<file path="src/rtl/disp_pkg.sv">
// rtl/disp_pkg.sv - shared constants for the calculator display back-end
package disp_pkg;

    localparam logic [1:0] S0 = 2'd0;
    localparam logic [1:0] S1 = 2'd1;
    localparam logic [1:0] S2 = 2'd2;
    localparam logic [1:0] S3 = 2'd3;

    localparam int FINISH   = 7;
    localparam int STATE_HI = 6;
    localparam int STATE_LO = 5;
    localparam int NDIG     = 5;

    localparam logic [7:0] SEG_0     = 8'hC0;
    localparam logic [7:0] SEG_1     = 8'hF9;
    localparam logic [7:0] SEG_2     = 8'hA4;
    localparam logic [7:0] SEG_3     = 8'hB0;
    localparam logic [7:0] SEG_4     = 8'h99;
    localparam logic [7:0] SEG_5     = 8'h92;
    localparam logic [7:0] SEG_6     = 8'h82;
    localparam logic [7:0] SEG_7     = 8'hF8;
    localparam logic [7:0] SEG_8     = 8'h80;
    localparam logic [7:0] SEG_9     = 8'h90;
    localparam logic [7:0] SEG_BLANK = 8'hFF;

    function automatic logic [7:0] seg_code(input logic [3:0] d);
        case (d)
            4'd0:    seg_code = SEG_0;
            4'd1:    seg_code = SEG_1;
            4'd2:    seg_code = SEG_2;
            4'd3:    seg_code = SEG_3;
            4'd4:    seg_code = SEG_4;
            4'd5:    seg_code = SEG_5;
            4'd6:    seg_code = SEG_6;
            4'd7:    seg_code = SEG_7;
            4'd8:    seg_code = SEG_8;
            4'd9:    seg_code = SEG_9;
            default: seg_code = SEG_BLANK;
        endcase
    endfunction

endpackage

</file>
<file path="src/rtl/bin2bcd16.sv">
// rtl/bin2bcd16.sv - sequential 16-bit double-dabble converter, one bit per cycle
module bin2bcd16 (
    input  logic        clk,
    input  logic        reset,
    input  logic        start,
    input  logic [15:0] bin,
    output logic        busy,
    output logic        done,
    output logic [19:0] bcd
);

    logic [15:0] sh;
    logic [19:0] acc;
    logic [19:0] adj;
    logic [3:0]  cnt;

    always_comb begin
        adj = acc;
        for (int i = 0; i < 5; i++) begin
            if (acc[4*i +: 4] >= 4'd5)
                adj[4*i +: 4] = acc[4*i +: 4] + 4'd3;
        end
    end

    // bcd is the post-iteration value, so it is complete in the same cycle done is high
    assign bcd  = {adj[18:0], sh[15]};
    assign done = busy && (cnt == 4'd15);

    always_ff @(posedge clk or negedge reset) begin
        if (!reset) begin
            busy <= 1'b0;
            sh   <= '0;
            acc  <= '0;
            cnt  <= '0;
        end else if (busy) begin
            acc <= bcd;
            sh  <= {sh[14:0], 1'b0};
            cnt <= cnt + 4'd1;
            if (cnt == 4'd15)
                busy <= 1'b0;
        end else if (start) begin
            busy <= 1'b1;
            sh   <= bin;
            acc  <= '0;
            cnt  <= '0;
        end
    end

endmodule

</file>
<file path="src/rtl/disp_out.sv">
// rtl/disp_out.sv - value select, BCD conversion and multiplexed 7-segment drive
module disp_out
    import disp_pkg::*;
#(
    parameter int SCAN_DIV = 50000
) (
    input  logic        IN_clk,
    input  logic        IN_reset,
    input  logic        IN_valid,
    input  logic [7:0]  IN_SRCH,
    input  logic [7:0]  IN_SRCL,
    input  logic [7:0]  IN_DSTH,
    input  logic [7:0]  IN_DSTL,
    input  logic [7:0]  IN_ctrl,
    input  logic [15:0] IN_RES,
    output logic [7:0]  OUT_seg,
    output logic [4:0]  OUT_dig,
    output logic        OUT_busy
);

    localparam int PW = (SCAN_DIV > 2) ? $clog2(SCAN_DIV) : 1;

    logic [15:0]               sel_val;
    logic [15:0]               last_val;
    logic                      sel_dp;
    logic                      conv_dp;
    logic                      disp_dp;
    logic [NDIG-1:0][3:0]      bank;
    logic [19:0]               bcd;
    logic                      done;
    logic                      start;
    logic [PW-1:0]             presc;
    logic [2:0]                idx;
    logic [NDIG-1:0]           nz;
    logic                      any;
    logic [7:0]                seg;
    logic                      unused_ctrl;

    assign unused_ctrl = ^IN_ctrl[4:0];

    always_ff @(posedge IN_clk or negedge IN_reset) begin
        if (!IN_reset) begin
            sel_val <= '0;
            sel_dp  <= 1'b0;
        end else if (IN_valid) begin
            case (IN_ctrl[STATE_HI:STATE_LO])
                S0: begin sel_val <= '0;                 sel_dp <= 1'b0; end
                S1: begin sel_val <= {IN_SRCH, IN_SRCL}; sel_dp <= 1'b0; end
                S2: begin
                    if (IN_ctrl[FINISH]) begin
                        sel_val <= IN_RES;
                        sel_dp  <= 1'b1;
                    end else begin
                        sel_val <= {IN_SRCH, IN_SRCL};
                        sel_dp  <= 1'b0;
                    end
                end
                default: begin sel_val <= {IN_DSTH, IN_DSTL}; sel_dp <= 1'b0; end
            endcase
        end
    end

    // A change seen mid-conversion is picked up once the converter goes idle
    assign start = !OUT_busy && (sel_val != last_val);

    bin2bcd16 u_conv (
        .clk   (IN_clk),
        .reset (IN_reset),
        .start (start),
        .bin   (sel_val),
        .busy  (OUT_busy),
        .done  (done),
        .bcd   (bcd)
    );

    always_ff @(posedge IN_clk or negedge IN_reset) begin
        if (!IN_reset) begin
            last_val <= '0;
            conv_dp  <= 1'b0;
            disp_dp  <= 1'b0;
            bank     <= '0;
        end else begin
            if (start) begin
                last_val <= sel_val;
                conv_dp  <= sel_dp;
            end
            if (done) begin
                bank    <= bcd;
                disp_dp <= conv_dp;
            end
        end
    end

    always_ff @(posedge IN_clk or negedge IN_reset) begin
        if (!IN_reset) begin
            presc <= '0;
            idx   <= '0;
        end else if (presc == PW'(SCAN_DIV - 1)) begin
            presc <= '0;
            idx   <= (idx == 3'(NDIG - 1)) ? 3'd0 : idx + 3'd1;
        end else begin
            presc <= presc + PW'(1);
        end
    end

    // nz[i]: digit i or some higher digit is non-zero
    always_comb begin
        any = 1'b0;
        nz  = '0;
        for (int i = NDIG - 1; i >= 0; i--) begin
            any   = any | (bank[i] != 4'd0);
            nz[i] = any;
        end
    end

    always_comb begin
        if (idx != 3'd0 && !nz[idx])
            seg = SEG_BLANK;
        else
            seg = seg_code(bank[idx]);
        if (idx == 3'd0 && disp_dp)
            seg[7] = 1'b0;
    end

    always_ff @(posedge IN_clk or negedge IN_reset) begin
        if (!IN_reset) begin
            OUT_seg <= SEG_BLANK;
            OUT_dig <= 5'h1F;
        end else begin
            OUT_seg <= seg;
            OUT_dig <= ~(5'd1 << idx);
        end
    end

endmodule

</file>
<file path="config.mk">
export PLATFORM = ihp-sg13g2
export DESIGN_NAME = disp_out
export DESIGN_NICKNAME = d
export VERILOG_FILES = /design/src/rtl/disp_pkg.sv /design/src/rtl/bin2bcd16.sv /design/src/rtl/disp_out.sv
export SDC_FILE = /design/constraint.sdc
export NUM_CORES = 1
export LEC_CHECK = 0
export BUFFER_PORTS_ARGS = -buffer_cell sg13g2_buf_4
export CORE_ASPECT_RATIO = 1.2
export CORE_UTILIZATION = 48
export DETAILED_ROUTE_END_ITERATION = 8
export HOLD_SLACK_MARGIN = 0.06
export MAX_ROUTING_LAYER = Metal4
export PLACE_DENSITY = 0.78
export SLEW_MARGIN = 20
export SYNTH_ARGS = -nofsm -noshare
export SYNTH_HDL_FRONTEND = slang
export SYNTH_SLANG_ARGS = --single-unit
export TNS_END_PERCENT = 100
</file>
<file path="constraint.sdc">
create_clock -name IN_clk -period 3.9 [get_ports IN_clk]
set_input_delay 0.78 -clock IN_clk [delete_from_list [all_inputs] [get_ports IN_clk]]
set_output_delay 0.78 -clock IN_clk [all_outputs]
set_load 0.02 [all_outputs]
</file>
==> metrics.txt, run 1 <==
All-Layer GR Usage=0.0964; Syn-to-layout area delta=19.9%; overflow left after global routing=0; Worst VDD drop=between 5 and 6 mV; Final #Nets=roughly 830; post-CTS setup buffers=0; share of the synthesized area in the top cell type=0.517; largest buffer count on any clock path=3; gr busiest metal=Metal2; largest cells by area after synthesis=dfrbpq_1, mux2_1, xnor2_1; Die Y=between 200 and 250 um; DIE AREA=37600 um2; static leakage=around 750 nW; port bufs=67; Crit Path Max Fanout=8; Total Power=0.00511 W; DP Wirelength=between 10000 and 15000 um; Critical Path RT=slightly above 4 ns; period utilization=0.446; startpoint types=flip-flop; initial antenna violation count=0; Vias=around 4900; normalized max-slew margin=0.834; Routed WL=between 15000 and 20000 um; Antenna diodes=0; share of cells above drive strength 1=0.170; PD cells=352 nW/um2; root buffer cell=buf_8; Worst Path Arrival=a little under 2 ns; Metal3 Track Usage GR=0.0991; largest area contributor in the netlist=dfrbpq_1; max_cap viols=0; Final Hold Viols=0; failing checks=fanout limit; register bit count reported by yosys=~130; global-route wire length before repair=31500 um; DRC Markers=0; Metal2 usage=0.189; Hold WC Path Type=reg2reg; GR Util Metal4=0.000591; hold_ws=0.280 ns; row count=45; setup ws final=2.16 ns; Worst-Skew Late Latency=0.37 ns; final number of setup-violating endpoints=0; Seq/Total Area, Yosys=0.517; routed wire length per instance=24.7 um; vias per cell=about 6.4; CTS Buf Count=a little under 50; post_cts resized=0; Initial Util=0.493; Post-Syn Instances=between 600 and 700; CTS HTree Levels=5; clock sink count=between 100 and 150; clock period minus worst slack=approximately 1.7 ns; chip width=180 um; Mapped Area=12100 um2; CTS tree=done; DRT iter0 DRCs=around 320; Peak Freq=between 500 and 600 MHz; Crit Path Category=reg2reg; hold_buf cts=0; outcome=finished with violations; vias in the first global route=5047; max-fanout violation count=1; Worst Clk Skew=0.0170 ns; crit end category=flip-flop; post-route setup TNS=0 ns; first-pass detailed-route iteration total=4; Syn Area/Cell=18.8 um2; fin util=0.591; pre-CTS setup slack=between 1.5 and 2 ns; Syn. warnings=1; unrepaired setup endpoints after global routing=no; Slew Limit Fails=0; core box area=approximately 25000 um2; Least-Margin Pin Slew=between 0.4 and 0.5 ns; Well Taps=0; syn nets=702; clk slew on worst S/H paths=~0.020 ns; largest net degree at the start of global routing=17; Netlist cell types=34; I/O Pins=between 70 and 80; Final Wtd Congestion=around 0.73; antenna viol nets, final=0
per-stage QoR:
stage          cell area [um2]  cells
2_1_floorplan            12100    643
3_3_place_gp             13000    722
3_5_place_dp             13000    722
4_1_cts                  14500    771
5_1_grt                  14500    771
6_report                 14500    771
power by group:
part           switching, W  total (W)  internal [W]
Sequential         0.000203    0.00253       0.00232
Clock              0.000475    0.00169       0.00121
Combinational      0.000412   0.000899      0.000487
sequential cells by signal, summed over array words and instances (netlist names):
| signal | flops |
|---|---|
| u_conv.sh | 16 |
| idx | 3 |
| OUT_seg | 8 |
| bank | 20 |
| u_conv.cnt | 4 |
| last_val | 16 |
| presc | 16 |
| u_conv.busy | 1 |
| sel_val | 16 |
| u_conv.acc | 20 |
| sel_dp | 1 |
| conv_dp | 1 |
| disp_dp | 1 |
| OUT_dig | 5 |
path summary, 6_finish.rpt:
kind | start | to | slack, ns | cells after the start
worst max-delay path | sel_val[8]$_DFFE_PN0P_ | u_conv.acc[13]$_DFFE_PN0P_ | 2.16 | 7
worst min-delay path | disp_dp$_DFFE_PN0P_ | OUT_seg[7]$_DFF_PN1_ | 0.28 | 1
worst max register to register | sel_val[8]$_DFFE_PN0P_ | u_conv.acc[13]$_DFFE_PN0P_ | 2.16 | 7
worst min register to register | disp_dp$_DFFE_PN0P_ | OUT_seg[7]$_DFF_PN1_ | 0.28 | 1
max in group asynchronous | IN_reset | u_conv.sh[1]$_DFFE_PN0P_ | 2.32 | 5
min in group asynchronous | IN_reset | bank[5]$_DFFE_PN0P_ | 0.63 | 1
layer usage:
metal,wire [um],vias to the layer above
Metal3,7950,123
Metal1,-,2601
Metal5,0,-
Metal4,761,0
Metal2,10400,2216
placed cells by master, fill, tap and decap left out, types with 9 or more instances in the layout:
| master | n |
|---|---|
| dfrbpq_1 | 128 |
| mux2_1 | 100 |
| buf_4 | 67 |
| nand2_1 | 59 |
| buf_1 | 59 |
| nor2_1 | 43 |
| o21ai_1 | 34 |
| xnor2_1 | 34 |
| buf_8 | 33 |
| a21oi_1 | 32 |
| nand3_1 | 27 |
| inv_1 | 23 |
| a22oi_1 | 23 |
| buf_16 | 16 |
| and2_1 | 14 |
| nand4_1 | 10 |
| mux2_2 | 10 |
| nor4_1 | 9 |
Yosys cell counts (all sizes together):
| cell | n |
|---|---|
| and2 | 14 |
| nand3 | 27 |
| mux2 | 110 |
| and3 | 2 |
| a21o | 5 |
| nand2b | 7 |
| xor2 | 5 |
| dfrbpq | 128 |
| inv | 24 |
| or2 | 7 |
| and4 | 1 |
| nand4 | 10 |
| nor2b | 7 |
| or4 | 1 |
| a221oi | 3 |
| o21ai | 34 |
| nor2 | 44 |
| nand2 | 60 |
| nor3 | 8 |
| xnor2 | 34 |
| nor4 | 10 |
| a22oi | 23 |
| buf | 47 |
| a21oi | 32 |
worst max-delay path: stages (launching register included):
cell	delay, ns
dfrbpq_1	0.23
xnor2_1	0.12
nand4_1	0.18
nor4_2	0.41
buf_1	0.28
buf_1	0.19
nand3_1	0.13
nand2_1	0.07
logic make-up after synthesis:
family          count (synthesis)  synth area share
mux                           110             0.166
simple gates                  198             0.139
compound gates                 97            0.0788
buf+inv                        71            0.0519
xor+xnor                       39            0.0467
flops                         128             0.517
area by class of cell:
class,instances,area (um2)
Multi-Input combinational cell,444,5220
Inverter,24,132
Sequential cell,128,6270
Clock buffer,49,1500
Timing Repair Buffer,126,1400
Fill cell,1197,10000
Note: power is estimated with default switching activity, not from simulation.
==> run 2: changes to the inputs <==
Clock period 3.9 ns to 1.7 ns, I/O delays scaled along.
==> run 2 against run 1 <==
Effect of this change: the run still ends with fanout limit unresolved; core utilization grew 0.14 points; setup slack got worse by 2.0 ns; sequential share of layout area is 0.10 points lower; clock power is 130% higher; final cell count rose by 0.52%; combinational power grew 130%; sequential power rose by 130%; worst hold slack lost 0.13 ns; register-to-register slack got worse by 2.0 ns.
==> metrics.txt, run 2 (synthesized netlist as in run 1, its figures left out) <==
unrepaired setup endpoints after global routing=no; I/O Pins=73; failing checks=fanout limit; multi-input logic area=~5200 um2; period utilization=0.911; share of cells above drive strength 1=0.173; routed wire length per instance=around 25 um; Slew Limit Fails=0; global-route wire length before repair=around 33000 um; DP Wirelength=between 10000 and 15000 um; Metal4 wire len=604 um; All-Layer GR Usage=0.101; clock period minus worst slack=1.55 ns; Well Taps=0; Antenna diodes=0; Worst VDD drop=between 9 and 10 mV; final number of setup-violating endpoints=0; Hold WC Path Type=in2reg; Fillers=around 1200; hold depth=2; PD cells=about 800 nW/um2; Syn-to-layout area delta=20.1%; largest buffer count on any clock path=3; FF-to-FF setup slack=about 0.15 ns; Final Hold Viols=0; post-route setup TNS=0 ns; DRT iter0 DRCs=between 200 and 300; Metal2 wire length=roughly 11000 um; row count=45; R2R depth=7; commonest non-fill, non-tap cell in the layout=dfrbpq_1; first-pass detailed-route iteration total=5; Worst Clk Skew=between 0.008 and 0.009 ns; RR Startpoint=sel_val[9]$_DFFE_PN0P_; CTS Buf Count=49; Routed WL=approximately 20000 um; static leakage=about 760 nW; Least-Margin Pin Slew=a little over 0.3 ns; Die Y=between 200 and 250 um; antenna viol nets, final=0; root buffer cell=buf_8; max-fanout violation count=1; Peak Freq=646 MHz; core box area=about 25000 um2; clk slew on worst S/H paths=approximately 0.020 ns; Worst Path Arrival=~1.8 ns; Crit Path Max Fanout=8; sequential cell area=approximately 6300 um2; CTS tree=done; Vias=roughly 5000; RR Endpoint=u_conv.acc[3]$_DFFE_PN0P_; initial antenna violation count=0; vias in the first global route=approximately 5100; max_cap viols=0; CTS HTree Levels=5; Final #Nets=between 800 and 900; DRC Markers=0; clock sink count=between 100 and 150; Critical Path RT=1.93 ns; Total Power=about 0.012 W; sink of the worst hold path=sel_val[12]$_DFFE_PN0P_; DIE AREA=between 30000 and 40000 um2; Worst-Skew Late Latency=0.37 ns; Crit Path Category=reg2reg; port bufs=67; startpoint types=flip-flop; chip width=between 150 and 200 um; largest net degree at the start of global routing=17; WL Metal3=about 7800 um; max layer used=Metal4; Initial Util=0.493; most frequent cells in the layout=dfrbpq_1, mux2_1, buf_4; overflow left after global routing=0; normalized max-slew margin=0.876; vias per cell=6.39; crit end category=flip-flop; Hold Startpoint=IN_valid; post-CTS setup buffers=0; outcome=finished with violations; registers with the most flip-flops=bank: 20 flops, u_conv.acc: 20 flops; Final Wtd Congestion=approximately 0.74
==> run 2: changes by cell type in the layout (fill, tap and decap cells not counted), sizes merged <==
cell and delta:
buf +4
==> run 2: final cells by class <==
| type | count | area share |
|---|---|---|
| Sequential cell | 128 | 0.431 |
| Multi-Input combinational cell | 444 | 0.358 |
| Clock buffer | 49 | 0.103 |
| Timing Repair Buffer | 130 | 0.0986 |
| Inverter | 24 | 0.00910 |
==> run 2: metal layers <==
metal | up-vias | global-route usage
Metal4 | 0 | 0.000355
Metal3 | 126 | 0.100
Metal5 | - | -
Metal1 | 2606 | -
Metal2 | 2220 | 0.202
==> run 2: worst max path at each step <==
stage / slack [ns] / end / from
after floorplan: 0.40 / u_conv.sh[1]$_DFFE_PN0P_ / sel_val[1]$_DFFE_PN0P_
after global placement: 0.16 / u_conv.sh[1]$_DFFE_PN0P_ / sel_val[1]$_DFFE_PN0P_
after detailed placement: 0.14 / u_conv.sh[1]$_DFFE_PN0P_ / sel_val[9]$_DFFE_PN0P_
after CTS: 0.12 / u_conv.sh[1]$_DFFE_PN0P_ / sel_val[11]$_DFFE_PN0P_
after global routing: 0.0007 / u_conv.acc[3]$_DFFE_PN0P_ / sel_val[9]$_DFFE_PN0P_
final: 0.15 / u_conv.acc[3]$_DFFE_PN0P_ / sel_val[9]$_DFFE_PN0P_
==> run 2: through the flow <==
step           utilization  cells  hold slack [ns]  setup WS, ns  area, um2
6_report             0.593    775            0.146         0.151      14600
5_1_grt              0.593    775            0.131      0.000659      14600
4_1_cts              0.593    775            0.127         0.124      14600
3_5_place_dp         0.531    726            0.280         0.140      13100
3_3_place_gp         0.531    726            0.274         0.158      13100
2_1_floorplan            -    643            0.255         0.404      12100
==> run 2: timing repair <==
| action | in CTS | in global routing |
|---|---|---|
| resized for setup | 0 | 0 |
| hold buffers | 0 | 0 |
| setup endpoints to repair | 0 | 1 |
| endpoints found under the hold margin | 0 | 0 |
==> run 2: power by group <==
group / switching [W] / internal [W]
combinational: 0.000958 / 0.00112
sequential: 0.000474 / 0.00533
clock: 0.00108 / 0.00278
==> run 2: critical path: stages (launching register included) <==
cell,delay (ns)
dfrbpq_1,0.21
xnor2_1,0.15
nand4_1,0.17
nor4_2,0.28
buf_1,0.19
buf_1,0.20
a21oi_1,0.10
o21ai_1,0.10
==> run 3: changes to the inputs <==
Settings changed: ABC_AREA set to 1, RECOVER_POWER set to 50.
==> run 3 against run 2 <==
Effect of this change: the flow still finishes with violations (fanout limit); core utilization grew 1.3 points; sequential cell count is the same; final cell count grew 15%; worst hold slack lost 0.0092 ns; non-clock buffer count grew 7; sequential share of layout area grew 1.7 points; die area shrank 5.8%; cell area shrank 3.7%; critical path depth grew 2; critical path type unchanged; largest cell class unchanged; largest power group unchanged.
==> metrics.txt, run 3 <==
Fillers=around 1200; Worst Setup EP=u_conv.acc[10]$_DFFE_PN0P_; largest buffer count on any clock path=3; Int Power=roughly 0.009 W; sequential cell area=approximately 6300 um2; Antenna diodes=0; max-fanout violation count=1; WL Metal3=between 8000 and 9000 um; clock period minus worst slack=1.49 ns; max_cap viols=0; CP cell instances=xor2_1, nor2_1, and3_1, nand4_1, nor3_1, buf_1, buf_1, nand2_1, o21ai_1; FF-to-FF setup slack=roughly 0.21 ns; Hold WC Path Type=in2reg; Psw=0.00265 W; CTS HTree Levels=5; Metal3 Track Usage GR=0.111; clk slew on worst S/H paths=~0.020 ns; initial antenna violation count=0; Synth top cells by count=inv_1, dfrbpq_1, nand2_1, o21ai_1, a21oi_1; GR Util Metal4=0; Die Y=about 200 um; DP Wirelength=14000 um; routed wire length per instance=just over 20 um; Max stage delay cell, worst path=dfrbpq_1; hold_ws=approximately 0.14 ns; largest net degree at the start of global routing=17; post-route setup TNS=0 ns; crit path buf inv count=2; registers with the most flip-flops=bank: 20 flops, u_conv.acc: 20 flops; Routed WL=about 18000 um; largest area contributor in the netlist=dfrbpq_1; PD cells=842 nW/um2; DRT iter0 DRCs=around 220; normalized max-slew margin=0.885; Slew Limit Fails=0; chip width=about 170 um; Final Hold Viols=0; period utilization=0.876; vias per cell=5.72; Final Wtd Congestion=about 0.66; Critical Path RT=between 1.5 and 2 ns; global-route wire length before repair=30800 um; final number of setup-violating endpoints=0; CTS tree=done; DIE AREA=35500 um2; outcome=finished with violations; crit end category=flip-flop; vias in the first global route=5177; share of the synthesized area in the top cell type=0.557; largest cells by area after synthesis=dfrbpq_1, o21ai_1, nand2_1; Metal2 usage=0.188; Worst Path Arrival=1.71 ns; Worst-Skew Late Latency=between 0.3 and 0.4 ns; gr busiest metal=Metal2; DRC Markers=0; RR Endpoint=u_conv.acc[10]$_DFFE_PN0P_; most common cell in the netlist=inv_1; failing checks=fanout limit; register bit count reported by yosys=~130; top_reg_cell synth=dfrbpq_1; crit path from=sel_val[15]$_DFFE_PN0P_; startpoint types=flip-flop; switching share of power=0.225; Most common cell on crit path=buf_1; overflow left after global routing=0; Metal2 wire length=a little under 10000 um; row count=44; Post-Syn Instances=around 730; Metal4 wire len=450 um; commonest non-fill, non-tap cell in the layout=inv_1; first-pass detailed-route iteration total=4; Seq/Total Area, Yosys=0.557; Crit Path Max Fanout=8; Well Taps=0; I/O Pins=73; Peak Freq=671 MHz; Worst VDD drop=between 15 and 20 mV; Syn. warnings=1; Comb power frac=0.181; RR Startpoint=sel_val[15]$_DFFE_PN0P_; critical path depth=9; static leakage=~700 nW; Netlist cell types=27; Syn Area/Cell=roughly 15 um2; core box area=between 20000 and 25000 um2; Initial Util=0.487; register share of total power=0.494; CTS Buf Count=49; R2R depth=9; antenna viol nets, final=0; Syn-to-layout area delta=24.5%; Mapped Area=between 10000 and 15000 um2; Vias=5100; multi-input logic area=4030 um2; port bufs=67; root buffer cell=buf_8; syn nets=793; unrepaired setup endpoints after global routing=no; largest delay contributor family on the critical path=simple AND/OR/NAND/NOR gates; hold_buf cts=0; Final #Nets=between 900 and 1000; Crit Path Category=reg2reg; Worst Clk Skew=0.00440 ns; share of cells above drive strength 1=0.136; clock sink count=~130; All-Layer GR Usage=0.101; Least-Margin Pin Slew=between 0.2 and 0.3 ns; most frequent cells in the layout=inv_1, dfrbpq_1, nand2_1; clock share of power=0.326; CP peak stage delay=~0.21 ns
==> run 3: metrics by stage <==
stage | std cells | setup WS, ns | util | total power (W) | area (um2)
global route | 891 | 0.0138 | 0.606 | 0.0124 | 14000
global placement | 841 | 0.239 | 0.541 | 0.00788 | 12500
detailed placement | 841 | 0.203 | 0.541 | 0.00798 | 12500
CTS | 890 | 0.161 | 0.606 | 0.0119 | 14000
floorplan | 734 | 0.292 | - | 0.00726 | 11300
finish | 891 | 0.211 | 0.606 | 0.0118 | 14000
==> run 3: what timing repair did <==
action | 4_1_cts | 5_1_grt
gates resized for setup | 0 | 0
hold endpoints to repair | 0 | 0
setup buffers | 0 | 1
setup endpoints to repair | 0 | 3
==> run 3: cell type report <==
type                            instances  area share
Inverter                              136      0.0528
Multi-Input combinational cell        441       0.288
Clock buffer                           49       0.107
Timing Repair Buffer                  137       0.105
Sequential cell                       128       0.447
==> run 3: how the worst min path moves through the flow <==
stage,start,cells past startpoint,end,slack (ns)
final,IN_valid,2,sel_dp$_DFFE_PN0P_,0.14
after detailed placement,presc[1]$_DFF_PN0_,1,presc[1]$_DFF_PN0_,0.27
after global routing,IN_valid,2,sel_dp$_DFFE_PN0P_,0.12
after global placement,presc[1]$_DFF_PN0_,1,presc[1]$_DFF_PN0_,0.27
after floorplan,presc[1]$_DFF_PN0_,1,presc[1]$_DFF_PN0_,0.26
after CTS,IN_valid,2,sel_dp$_DFFE_PN0P_,0.12
==> run 3: logic make-up after synthesis <==
family / synth area share
flip-flops: 0.557
buffers and inverters: 0.0844
AND/OR/NAND/NOR: 0.157
multiplexers: 0.00966
XOR/XNOR: 0.0348
AO/OA/AOI/OAI: 0.157
==> run 3: power groups by stage <==
stage / logic [W] / registers, W / clock network [W]
after global placement: 0.00204 / 0.00583 / 0
after detailed placement: 0.00213 / 0.00585 / 0
final: 0.00213 / 0.00582 / 0.00384
after floorplan: 0.00151 / 0.00575 / 0
after CTS: 0.00215 / 0.00583 / 0.00389
after global routing: 0.00242 / 0.00590 / 0.00403
==> run 3: routing by layer <==
metal   vias to the layer above  part of all wire
Metal1                     2797                 -
Metal4                        0             0.025
Metal3                       87              0.44
Metal5                        -                 0
Metal2                     2216              0.54
